File: config.mk
export PLATFORM = ihp-sg13g2
export DESIGN_NAME = neuron_array_sched
export DESIGN_NICKNAME = d
export VERILOG_FILES = /design/src/rtl/neuron_sched_pkg.sv /design/src/rtl/neuron_state_rf.sv /design/src/rtl/neuron_array_sched.sv
export SDC_FILE = /design/constraint.sdc
export NUM_CORES = 1
export LEC_CHECK = 0
export BUFFER_PORTS_ARGS = -buffer_cell sg13g2_buf_2
export CORE_MARGIN = 30
export CORE_UTILIZATION = 30
export CTS_CLUSTER_DIAMETER = 80
export DETAILED_ROUTE_END_ITERATION = 7
export HOLD_SLACK_MARGIN = 0.06
export PLACE_DENSITY = 0.57
export SYNTH_ARGS = -nofsm -noshare
export SYNTH_HDL_FRONTEND = slang
export SYNTH_SLANG_ARGS = --single-unit
File: constraint.sdc
create_clock -name clk -period 1.4 [get_ports clk]
set_input_delay 0.21 -clock clk [delete_from_list [all_inputs] [get_ports clk]]
set_output_delay 0.21 -clock clk [all_outputs]
set_load 0.01 [all_outputs]
File: src/rtl/neuron_sched_pkg.sv
// Shared types for the neuron array scheduler: FSM state enum, Q8.8 format constant
// and default-width voltage/index typedefs.
package neuron_sched_pkg;

    localparam int FRAC_BITS       = 8;
    localparam int DEF_V_W         = 16;
    localparam int DEF_NUM_NEURONS = 16;
    localparam int DEF_IDX_W       = $clog2(DEF_NUM_NEURONS);

    typedef logic signed [DEF_V_W-1:0] v_t;
    typedef logic [DEF_IDX_W-1:0]      idx_t;

    typedef enum logic [2:0] {
        S_IDLE,
        S_SEL,
        S_ISSUE,
        S_WB,
        S_DONE
    } sched_state_t;

endpackage

File: src/rtl/neuron_state_rf.sv
// Per-neuron state storage: membrane voltage, bias current and (with NEURON_SCHED_REFRAC_EN)
// refractory count. One read port, one FSM write port, one bias config write port.
module neuron_state_rf
    import neuron_sched_pkg::*;
#(
    parameter int                      NUM_NEURONS = 16,
    parameter int                      V_W         = 16,
    parameter int                      REF_W       = 3,
    parameter logic signed [V_W-1:0]   V_RESET     = -16640,
    localparam int                     IDX_W       = $clog2(NUM_NEURONS)
) (
    input  logic                     clk,
    input  logic                     rst_n,
    input  logic [IDX_W-1:0]         rd_idx_i,
    output logic signed [V_W-1:0]    rd_v_o,
    output logic signed [V_W-1:0]    rd_bias_o,
    output logic [REF_W-1:0]         rd_refrac_o,
    input  logic                     wr_en_i,
    input  logic [IDX_W-1:0]         wr_idx_i,
    input  logic signed [V_W-1:0]    wr_v_i,
    input  logic [REF_W-1:0]         wr_refrac_i,
    input  logic                     cfg_we_i,
    input  logic [IDX_W-1:0]         cfg_idx_i,
    input  logic signed [V_W-1:0]    cfg_bias_i
);

    logic signed [V_W-1:0] v_q    [NUM_NEURONS];
    logic signed [V_W-1:0] v_d    [NUM_NEURONS];
    logic signed [V_W-1:0] bias_q [NUM_NEURONS];
    logic signed [V_W-1:0] bias_d [NUM_NEURONS];

    always_comb begin
        v_d    = v_q;
        bias_d = bias_q;
        if (wr_en_i)  v_d[wr_idx_i]     = wr_v_i;
        if (cfg_we_i) bias_d[cfg_idx_i] = cfg_bias_i;
    end

    always_ff @(posedge clk or negedge rst_n) begin
        if (!rst_n) begin
            v_q    <= '{default: V_RESET};
            bias_q <= '{default: '0};
        end else begin
            v_q    <= v_d;
            bias_q <= bias_d;
        end
    end

    assign rd_v_o    = v_q[rd_idx_i];
    assign rd_bias_o = bias_q[rd_idx_i];

`ifdef NEURON_SCHED_REFRAC_EN
    logic [REF_W-1:0] refrac_q [NUM_NEURONS];
    logic [REF_W-1:0] refrac_d [NUM_NEURONS];

    always_comb begin
        refrac_d = refrac_q;
        if (wr_en_i) refrac_d[wr_idx_i] = wr_refrac_i;
    end

    always_ff @(posedge clk or negedge rst_n) begin
        if (!rst_n) refrac_q <= '{default: '0};
        else        refrac_q <= refrac_d;
    end

    assign rd_refrac_o = refrac_q[rd_idx_i];
`else
    logic unused_refrac;
    assign unused_refrac = ^wr_refrac_i;
    assign rd_refrac_o   = '0;
`endif

endmodule

File: src/rtl/neuron_array_sched.sv
// Sweeps NUM_NEURONS LIF state slots through one shared datapath per tick over req/ack.
// Refractory hold is compiled in only when NEURON_SCHED_REFRAC_EN is defined.
module neuron_array_sched
    import neuron_sched_pkg::*;
#(
    parameter int                    NUM_NEURONS = 16,
    parameter int                    V_W         = 16,
    parameter logic signed [V_W-1:0] V_THRESH    = -9830,
    parameter logic signed [V_W-1:0] V_RESET     = -16640,
    parameter int                    REFRAC_CYC  = 5,
    localparam int                   IDX_W       = $clog2(NUM_NEURONS)
) (
    input  logic                  clk,
    input  logic                  rst_n,
    input  logic                  tick_i,
    input  logic                  cfg_we_i,
    input  logic [IDX_W-1:0]      cfg_idx_i,
    input  logic signed [V_W-1:0] cfg_bias_i,
    output logic                  dp_req_o,
    output logic [IDX_W-1:0]      dp_idx_o,
    output logic signed [V_W-1:0] dp_v_o,
    output logic signed [V_W-1:0] dp_i_o,
    input  logic                  dp_ack_i,
    input  logic signed [V_W-1:0] dp_v_next_i,
    output logic                  spike_vld_o,
    output logic [IDX_W-1:0]      spike_idx_o,
    output logic                  busy_o,
    output logic                  done_o,
    output logic                  overrun_o
);

    localparam int               REF_W    = $clog2(REFRAC_CYC + 1);
    localparam logic [IDX_W-1:0] LAST_IDX = IDX_W'(NUM_NEURONS - 1);

    sched_state_t          state_q, state_d;
    logic [IDX_W-1:0]      idx_q, idx_d;
    logic signed [V_W-1:0] dp_v_q, dp_v_d, dp_i_q, dp_i_d, v_next_q, v_next_d;
    logic                  skip_q, skip_d, overrun_q, overrun_d;

    logic signed [V_W-1:0] rd_v, rd_bias, wr_v;
    logic [REF_W-1:0]      rd_refrac, wr_refrac;
    logic                  wr_en, spike;

    neuron_state_rf #(
        .NUM_NEURONS (NUM_NEURONS),
        .V_W         (V_W),
        .REF_W       (REF_W),
        .V_RESET     (V_RESET)
    ) u_rf (
        .clk         (clk),
        .rst_n       (rst_n),
        .rd_idx_i    (idx_q),
        .rd_v_o      (rd_v),
        .rd_bias_o   (rd_bias),
        .rd_refrac_o (rd_refrac),
        .wr_en_i     (wr_en),
        .wr_idx_i    (idx_q),
        .wr_v_i      (wr_v),
        .wr_refrac_i (wr_refrac),
        .cfg_we_i    (cfg_we_i),
        .cfg_idx_i   (cfg_idx_i),
        .cfg_bias_i  (cfg_bias_i)
    );

    assign spike = (state_q == S_WB) && !skip_q && (v_next_q > V_THRESH);

    always_comb begin
        state_d   = state_q;
        idx_d     = idx_q;
        dp_v_d    = dp_v_q;
        dp_i_d    = dp_i_q;
        v_next_d  = v_next_q;
        skip_d    = skip_q;
        overrun_d = overrun_q | (tick_i && (state_q != S_IDLE));
        wr_en     = 1'b0;
        wr_v      = V_RESET;
        wr_refrac = '0;
        unique case (state_q)
            S_IDLE: begin
                if (tick_i) begin
                    state_d = S_SEL;
                    idx_d   = '0;
                end
            end
            S_SEL: begin
                // Operands are latched so a bias write during the handshake cannot disturb dp_i_o.
                dp_v_d  = rd_v;
                dp_i_d  = rd_bias;
                skip_d  = (rd_refrac != '0);
                state_d = (rd_refrac != '0) ? S_WB : S_ISSUE;
            end
            S_ISSUE: begin
                if (dp_ack_i) begin
                    v_next_d = dp_v_next_i;
                    state_d  = S_WB;
                end
            end
            S_WB: begin
                wr_en = 1'b1;
                if (skip_q) begin
                    wr_refrac = rd_refrac - 1'b1;
                end else if (spike) begin
                    wr_refrac = REF_W'(REFRAC_CYC);
                end else begin
                    wr_v = v_next_q;
                end
                if (idx_q == LAST_IDX) begin
                    state_d = S_DONE;
                end else begin
                    idx_d   = idx_q + 1'b1;
                    state_d = S_SEL;
                end
            end
            S_DONE:  state_d = S_IDLE;
            default: state_d = S_IDLE;
        endcase
    end

    always_ff @(posedge clk or negedge rst_n) begin
        if (!rst_n) begin
            state_q   <= S_IDLE;
            idx_q     <= '0;
            dp_v_q    <= '0;
            dp_i_q    <= '0;
            v_next_q  <= '0;
            skip_q    <= 1'b0;
            overrun_q <= 1'b0;
        end else begin
            state_q   <= state_d;
            idx_q     <= idx_d;
            dp_v_q    <= dp_v_d;
            dp_i_q    <= dp_i_d;
            v_next_q  <= v_next_d;
            skip_q    <= skip_d;
            overrun_q <= overrun_d;
        end
    end

    assign dp_req_o    = (state_q == S_ISSUE);
    assign dp_idx_o    = idx_q;
    assign dp_v_o      = dp_v_q;
    assign dp_i_o      = dp_i_q;
    assign spike_vld_o = spike;
    assign spike_idx_o = idx_q;
    assign busy_o      = (state_q != S_IDLE);
    assign done_o      = (state_q == S_DONE);
    assign overrun_o   = overrun_q;

endmodule

After elaboration in Yosys (flattened, before gate mapping)
Index checks and enable logic that the tools add are counted.
Operators by class
  magnitude comparators: 5
  mux-type cells: 22
  reductions and logical operators: 10
  bitwise gates (word level): 3
  add/sub/neg operators: 1
  equality and inequality tests: 8
Operators with widths (count)
  256-bit bitwise mux: 2
  16-bit binary-select mux with 4-bit select: 2
  16-bit demux with 4-bit select: 2
  16-bit 2-to-1 mux: 8
  16-bit by 15-bit greater-than comparator with 1-bit output, second input constant: 1
  3-bit one-hot mux with 4 select lines: 1
  5-bit greater-or-equal comparator, second input constant: 2
  5-bit by 1-bit < comparator with 1-bit output, second input constant: 2
  4-bit NOT with 5-bit output: 2
  3-bit 2-to-1 mux: 3
  4-bit 2-to-1 mux: 2
  4-bit one-hot mux with 2 select lines: 1
  3-bit by 2-bit equality test with 1-bit output, second input constant: 2
  4-bit by 1-bit adder with 4-bit output, second input constant: 1
  4-bit equality test, second input constant: 1
  1-bit logical AND: 4
  2-bit inequality test, second input constant: 2
  2-bit AND reduction: 2
  3-bit by 1-bit equality test with 1-bit output, second input constant: 1
  3-bit equality test, second input constant: 1
  3-bit logical NOT: 1
  3-bit AND reduction: 1
  3-bit nonzero test: 1
  2-bit by 1-bit inequality test with 1-bit output, second input constant: 1
  other kinds (3): 3
Word-level totals
  bits in registers: 568
  output and inout port bits: 45
  bits of input ports: 41

Depth between registers and ports, before layout
Gate-level depths: netlist of run 1.
  word-level depth: 6
  mapped depth: 11

Cells and area by module
From an unflattened synthesis of run 1, not the netlist that was laid out.
Second synthesis, totals
  cells, all modules: 1698
  area, all modules: 48347.6 um^2
Modules (own cells, without submodules)
  neuron_state_rf: area each 43735.5 um^2, cells each 1498, seq. area each 25082.3 um^2, times used 1
  neuron_array_sched: area each 4612.1 um^2, cells each 200, seq. area each 2792.4 um^2, times used 1

Least setup slack after synthesis of run 1
Ideal clock, no wire load.
  path type: reg-to-reg
  start: register state_q[2]
  end: register u_rf.v_q[170] (netlist bit)
  slack: 149 ps
  data required time: 1270 ps
  setup time: 130 ps
  data arrival time: 1121 ps
  buffers on the path: 6
  clock period less this slack: 1251 ps
  stages on the path, launching flop included: 12
  path through: dfrbpq_1 > buf_8 > nand3b_1 > buf_4 > nor3_2 > or2_1 > buf_8 > buf_16 > nand3b_1 > buf_4 > buf_16 > o21ai_1
On the way
  longest elaborated chain between the ends: 5
  elaborated cells between the ends (all ways): 6
  those cells by class: eq/ne: 1; mux: 4; reduce/logical: 1
RTL lines
  start, declared: RTL line neuron_array_sched.sv:35  | sched_state_t state_q, state_d;
  start signal, assigned: RTL line neuron_array_sched.sv:129  | state_q <= state_d;
  3-bit by 2-bit equality test with 1-bit output (*): RTL line neuron_array_sched.sv:65, neuron_array_sched.sv:78
  1-bit logical AND: RTL line neuron_array_sched.sv:65  | assign spike = (state_q == S_WB) && !skip_q && (v_next_q > V_THRESH);
  16-bit 2-to-1 mux: RTL line neuron_array_sched.sv:102  | end else if (spike) begin
  16-bit 2-to-1 mux: RTL line neuron_array_sched.sv:78  | unique case (state_q)
  256-bit bitwise mux: RTL line neuron_state_rf.sv:35  | if (wr_en_i) v_d[wr_idx_i] = wr_v_i;
  end signal, assigned: RTL line neuron_state_rf.sv:44  | v_q <= v_d;
  end, declared: RTL line neuron_state_rf.sv:27  | logic signed [V_W-1:0] v_q [NUM_NEURONS];
Every way passes the cells marked *; elsewhere a longest branch is shown, timed or not.
A chain may end at the register's enable or synchronous reset.

Worst setup path in the final report of run 1
  start: register v_next_q[4]
  end: output port spike_vld_o
On the way
  longest elaborated chain between the ends: 2
RTL lines
  start, declared: RTL line neuron_array_sched.sv:37  | logic signed [V_W-1:0] dp_v_q, dp_v_d, dp_i_q, dp_i_d, v_next_q, v_next_d;
  start signal, assigned: RTL line neuron_array_sched.sv:133  | v_next_q <= v_next_d;
  16-bit by 15-bit greater-than comparator with 1-bit output: RTL line neuron_array_sched.sv:65
  1-bit logical AND: RTL line neuron_array_sched.sv:65
  end, declared: RTL line neuron_array_sched.sv:25  | output logic spike_vld_o,
No other way between the ends.

==> flow_metrics.tcl, run 1 <==
set metrics [dict create \
    r2r-start "state_q[2]" \
    final_cell_area_um2 55560 \
    antenna-diode-count 0 \
    synth-seq-area-share 0.5819 \
    die_h_um 453.6 \
    h-tree-depth 4 \
    seq_power_share 0.508 \
    dr_wl_metal4_mm 1.211 \
    yosysUniqueCellTypes 30 \
    clkTransAtPathRegs_ns 0.02 \
    fin_nets 2675 \
    cts_root_buffer "buf_16" \
    power.density_nw_per_um2 941.0 \
    leakagePower_nw 6628 \
    holdPathStages 2 \
    layout_min_cycle_time_ns 1.412 \
    r2r_end "u_rf.v_q[234]" \
    max_cap_viol_count 0 \
    startpoint_type "register" \
    r2r_slack_ns 0 \
    relSlewSlack 0.8915 \
    cts.sinks 552 \
    reg2reg_depth 10 \
    drv_fanout 1 \
    period_share 1.008 \
    ys_ff_latch 552 \
    synthesis.nets 2224 \
    wl_metal2_mm 51.33 \
    dpl.hpwl_mm 74.09 \
    regArea_um2 27060 \
    cts_buffers 88 \
    netSwitchingFraction 0.2088 \
    dieArea_um2 205700 \
    wl_per_cell_um 36.99 \
    whs_ns 0.1237 \
    drive_gt1_frac 0.1852 \
    p_comb_frac 0.203 \
    switchingPower_w 0.01091 \
    worstMarginPinSlew_ns 0.2721 \
    preCtsSetupSlack_ns -0.04287 \
    finClkSkew_ns 0.02067 \
    route.vias.total 17850 \
    cp.arrival_ns 1.20 \
    rsz0062_at_grt "true" \
    postLayoutCoreUtil 0.3595 \
    fillers 9364 \
    holdCritPathClass "input pin to register" \
    drtIter0Drc 752 \
    io_buffers 85 \
    rows 104 \
    die_w_um 453.6 \
    violations "fanout limit, setup timing" \
    maxSlewViolCount 0 \
    setup_ws_ns -0.01186 \
    path_class "register to output pin" \
    routed_wl_mm 97.87 \
    crit_top_cell "a221oi_1" \
    vias_per_cell 6.747 \
    io_pins 86 \
    grt_antenna_before_repair 0 \
    hold_viol 0 \
    tap_cells 0 \
    synthToLayoutAreaGrowth_pct 19.54 \
    grt_pass1_vias 18850 \
    gr-usage-all-layers 0.06120 \
    syn_avg_cell_area_um2 21.29 \
    holdCritStartpoint "cfg_bias_i[2]" \
    route.detailed.drc 0 \
    path_cells "and4_1, a221oi_1, or2_1, a221oi_1, buf_2" \
    core_um2 154500 \
    cts_tree "built" \
    fmax_ghz 0.7083 \
    firstDrtPassIters 5 \
    wl_metal3_mm 45.33 \
    cts_buffer_depth 3 \
    ant_nets 0 \
    vdd.ir_drop.worst_v 0.01953 \
    synthCells 2183 \
    finalSetupViolCount 1 \
    place.gp.congestion 0.4992 \
    netlist_area_um2 46470 \
    grt_pass1_wl_mm 145.2 \
    status "finished, violations left" \
    multi_input_area_um2 16910 \
    internal_power_w 0.04136 \
    crit_slowest_cell "dfrbpq_2" \
    min_to "u_rf.bias_q[66]" \
    cp.required_ns 1.19 \
    worstSetupEndpointType "output pin" \
    overflow 0 \
    start_util 0.3007 \
    synth.yosys.warnings 1 \
    max_stage_delay_ns 0.19 \
    placed_area_um2 49670 \
    clk_latency_ns 0.35 \
    grt_max_degree 17 \
    cp_max_fo 4 \
    clockPowerShare 0.289 \
]
## per-stage QoR
step	TNS, ns	power (W)	instances
6_report	-0.01186	0.05228	2646
5_1_grt	-8.332	0.05402	2646
4_1_cts	-0.09446	0.05195	2624
3_5_place_dp	-0.3394	0.03665	2485
3_3_place_gp	-0.04621	0.03641	2484
2_1_floorplan	0	0.03301	2183
## Yosys cell counts
cell | number | area share
buf_8 | 6 | 0.0030
nor2_2 | 3 | 0.00070
mux4_1 | 62 | 0.051
buf_2 | 92 | 0.018
buf_16 | 9 | 0.0088
and3_1 | 1 | 0.00027
buf_1 | 105 | 0.016
nor3_2 | 2 | 0.00070
nor4_1 | 15 | 0.0035
nand2b_1 | 29 | 0.0057
nand4_1 | 7 | 0.0016
a22oi_1 | 48 | 0.011
nand3b_1 | 8 | 0.0022
dfrbpq_1 | 552 | 0.58
a221oi_1 | 3 | 0.00094
buf_4 | 26 | 0.0081
nand3_1 | 32 | 0.0062
a21o_1 | 3 | 0.00082
or2_1 | 6 | 0.0012
nand2_1 | 300 | 0.047
o21ai_1 | 304 | 0.059
inv_1 | 37 | 0.0043
nor3_1 | 25 | 0.0049
mux2_1 | 332 | 0.13
and2_1 | 5 | 0.00098
nor2b_1 | 59 | 0.012
nor2_1 | 46 | 0.0072
a21oi_1 | 63 | 0.012
and4_1 | 1 | 0.00031
or3_1 | 2 | 0.00055
## per-layer routing
metal | track usage | vias up | share of wire
Metal1 | - | 8998 | -
Metal5 | 0 | - | 0
Metal4 | 0.0003064 | 2 | 0.012
Metal2 | 0.1465 | 8628 | 0.52
Metal3 | 0.1020 | 224 | 0.46
## area by class of cell
cell class / count / share of cell area
sequential: 552 / 0.4870
multi-input combinational: 1356 / 0.3044
timing repair buffer: 599 / 0.1244
clock buffer: 98 / 0.08002
inverter: 37 / 0.003625
clock inverter: 4 / 0.0005879
## worst max path at each step
stage	startpoint	end	slack, ns	cells past startpoint
after floorplan	state_q[2]	u_rf.v_q[170]	0.15	11
after global placement	dp_idx_o[1]	dp_v_o[13]	-0.04	8
after detailed placement	dp_idx_o[1]	dp_v_o[13]	-0.04	8
after CTS	v_next_q[7]	spike_vld_o	-0.09	5
after global routing	v_next_q[8]	spike_vld_o	-0.16	5
final	v_next_q[4]	spike_vld_o	-0.01	5
## cell families after synthesis
logic type | synth area share
flops | 0.5819
simple gates | 0.09437
compound gates | 0.08461
mux | 0.1805
buf+inv | 0.05864
## power groups by stage
stage	registers (W)	clock network [W]	logic (W)
global placement	0.0266	0	0.00980
detailed placement	0.0267	0	0.00991
global route	0.0268	0.0158	0.0114
finish	0.0266	0.0151	0.0106
CTS	0.0266	0.0152	0.0101
floorplan	0.0263	0	0.00668
## cells in the final DEF (no fill, tap or decap), drive strengths merged, types with 15 or more instances in the layout
cell,synthesis,layout
buf,238,668
dfrbpq,552,552
mux2,332,332
o21ai,304,304
nand2,300,300
a21oi,63,63
mux4,62,62
nor2b,59,59
nor2,49,49
a22oi,48,48
inv,37,41
nand3,32,32
dlygate4sd3,0,29
nand2b,29,29
nor3,27,27
nor4,15,15
## sequential cells by signal, summed over array words and instances (netlist names)
| name | flops |
|---|---|
| u_rf.bias_q | 256 |
| u_rf.v_q | 240 |
| dp_i_o | 16 |
| dp_v_o | 16 |
| v_next_q | 16 |
| dp_idx_o | 4 |
| state_q | 3 |
| overrun_o | 1 |
## worst max-delay path: cells and delay by family (launching register included)
kind	cells	cell delay [ns]
AND/OR/NAND/NOR	2	0.30
AO/OA/AOI/OAI	2	0.25
flip-flops	1	0.19
buffers and inverters	1	0.12
## repair_timing
| action | 4_1_cts | 5_1_grt |
|---|---|---|
| hold endpoints to repair | 39 | 8 |
| resized for setup | 19 | 99 |
| setup endpoints to repair | 83 | 177 |
| cloned | 0 | 0 |
| pin swaps | 4 | 118 |
| hold buffers | 26 | 3 |
| setup buffers | 11 | 22 |
No activity file was read; power rests on OpenSTA's default activity.
==> run 2, diff against run 1 <==
--- a/config.mk
+++ b/config.mk
@@ -7,11 +7,11 @@
 export LEC_CHECK = 0
 export BUFFER_PORTS_ARGS = -buffer_cell sg13g2_buf_2
 export CORE_MARGIN = 30
-export CORE_UTILIZATION = 30
+export CORE_UTILIZATION = 35
 export CTS_CLUSTER_DIAMETER = 80
 export DETAILED_ROUTE_END_ITERATION = 7
 export HOLD_SLACK_MARGIN = 0.06
-export PLACE_DENSITY = 0.57
+export PLACE_DENSITY = 0.63
 export SYNTH_ARGS = -nofsm -noshare
 export SYNTH_HDL_FRONTEND = slang
 export SYNTH_SLANG_ARGS = --single-unit
==> flow_metrics.tcl, run 2 (same netlist as run 1, synthesis figures left out) <==
set metrics [dict create \
    antenna-diode-count 0 \
    cts_tree "built" \
    dp.cells 2528 \
    period_share 1.030 \
    start_util 0.3520 \
    layout_common_cells "547 x dfrbpq_1, 332 x mux2_1, 304 x o21ai_1" \
    rsz0062_at_grt "true" \
    fmax_ghz 0.6937 \
    firstDrtPassIters 4 \
    wl_per_cell_um 36.51 \
    violations "fanout limit, setup timing" \
    overflow 0 \
    finClkSkew_ns 0.008200 \
    gr-usage-all-layers 0.06928 \
    cp_max_fo 3 \
    fin_cells 2678 \
    cts_buffers 86 \
    leakagePower_nw 5207 \
    holdCritPathClass "input pin to register" \
    startpoint_type "register" \
    vias_per_cell 6.763 \
    route.detailed.drc 0 \
    io_pins 86 \
    grt_pass1_vias 19220 \
    drive_gt1_frac 0.1721 \
    reg_top3 "u_rf.bias_q x256, u_rf.v_q x240" \
    grt_max_degree 17 \
    hold_viol 0 \
    synthToLayoutAreaGrowth_pct 20.04 \
    clkTransAtPathRegs_ns 0.02 \
    grt_antenna_before_repair 0 \
    drv_fanout 1 \
    core_um2 132000 \
    fillers 7595 \
    largest-register "u_rf.bias_q" \
    cp.required_ns 1.19 \
    cp.arrival_ns 1.23 \
    finalSetupViolCount 17 \
    relSlewSlack 0.8627 \
    dieArea_um2 180100 \
    maxSlewViolCount 0 \
    place.gp.congestion 0.4963 \
    power.density_nw_per_um2 934.1 \
    drtIter0Drc 841 \
    worstMarginPinSlew_ns 0.3442 \
    io_buffers 85 \
    path_class "register to output pin" \
    clk_latency_ns 0.33 \
    worstSetupEndpointType "output pin" \
    p_total_w 0.05211 \
    largest_register_ffs 256 \
    die_h_um 424.4 \
    cts.sinks 552 \
    status "finished, violations left" \
    route.vias.total 18110 \
    h-tree-depth 4 \
    tap_cells 0 \
    routed_wl_mm 97.78 \
    ant_nets 0 \
    max_cap_viol_count 0 \
    rows 96 \
    dpl.hpwl_mm 72.82 \
    cts_root_buffer "buf_16" \
    layout_commonest_cell "dfrbpq_1" \
    grt_pass1_wl_mm 145.2 \
    fin_nets 2710 \
    cts_buffer_depth 3 \
    setup_ws_ns -0.04158 \
    vdd.ir_drop.worst_v 0.02791 \
    die_w_um 424.4 \
    layout_min_cycle_time_ns 1.442 \
]
[run 2: cell count changes in the layout (fill, tap and decap cells not counted), moves of 5 or more]
cell,previous run,this run
buf_4,67,58
nor4_1,5,10
buf_2,202,190
nor4_2,10,5
nor3_2,9,3
buf_8,70,83
buf_1,223,268
nor3_1,18,24
[run 2: layout make-up]
cell class              count  area (µm²)  area share
clock buffers              97        4400     0.07887
inverters                  37       201.4    0.003610
repair buffers            636        7334      0.1315
multi-input cells        1356       16800      0.3012
flip-flops and latches    552       27050      0.4849
[run 2: worst paths after layout]
| path | from | end | slack (ns) | cells after the start |
|---|---|---|---|---|
| setup / recovery | v_next_q[8] | spike_vld_o | -0.04 | 5 |
| hold / removal | cfg_bias_i[12] | u_rf.bias_q[124] | 0.13 | 2 |
| setup reg to reg | state_q[1] | u_rf.v_q[71] | -0.03 | 10 |
| hold reg to reg | u_rf.v_q[48] | u_rf.v_q[48] | 0.28 | 2 |
| max in group asynchronous | rst_n | u_rf.bias_q[94] | 0.62 | 4 |
| min in group asynchronous | rst_n | u_rf.v_q[116] | 0.31 | 2 |
[run 2: per-layer routing]
metal / GRT usage / up-vias / wire [µm] / part of all wire
Metal1: - / 9099 / - / -
Metal2: 0.1684 / 8707 / 52280 / 0.53
Metal5: 0 / - / 0 / 0
Metal3: 0.1136 / 305 / 43810 / 0.45
Metal4: 0.0002339 / 0 / 1685 / 0.017
[run 2: repair_timing]
| action | in CTS | in global routing |
|---|---|---|
| hold endpoints to repair | 31 | 0 |
| pin swaps | 10 | 126 |
| hold buffers | 28 | 0 |
| setup buffers | 8 | 17 |
| gates resized for setup | 18 | 92 |
| setup endpoints to repair | 126 | 243 |
[run 2: stage by stage]
step                      hold WS, ns  instance area, µm²  TNS (ns)  setup WS, ns  utilization
final                          0.1330               55790   -0.3170      -0.04158       0.4225
after global routing          0.08159               55790    -9.131       -0.1929       0.4225
after CTS                     0.06845               54980   -0.2145       -0.1299       0.4164
after detailed placement       0.2737               49960    -3.713       -0.1390       0.3784
after global placement         0.2698               49960    -3.618       -0.1178       0.3784
after floorplan                0.2605               46470         0        0.1492            -
[run 2: worst max-delay path, stage by stage (launching register included)]
cell and delay [ns]:
dfrbpq_2 0.19, and4_1 0.16, a221oi_1 0.09, or2_1 0.14
a221oi_1 0.18, buf_2 0.15
[run 2: where the power goes]
group / internal (W) / switching, W / total (W)
sequential: 0.0254 / 0.00112 / 0.0265
clock: 0.0100 / 0.00488 / 0.0149
combinational: 0.00582 / 0.00482 / 0.0106
total: 0.0413 / 0.0108 / 0.0521
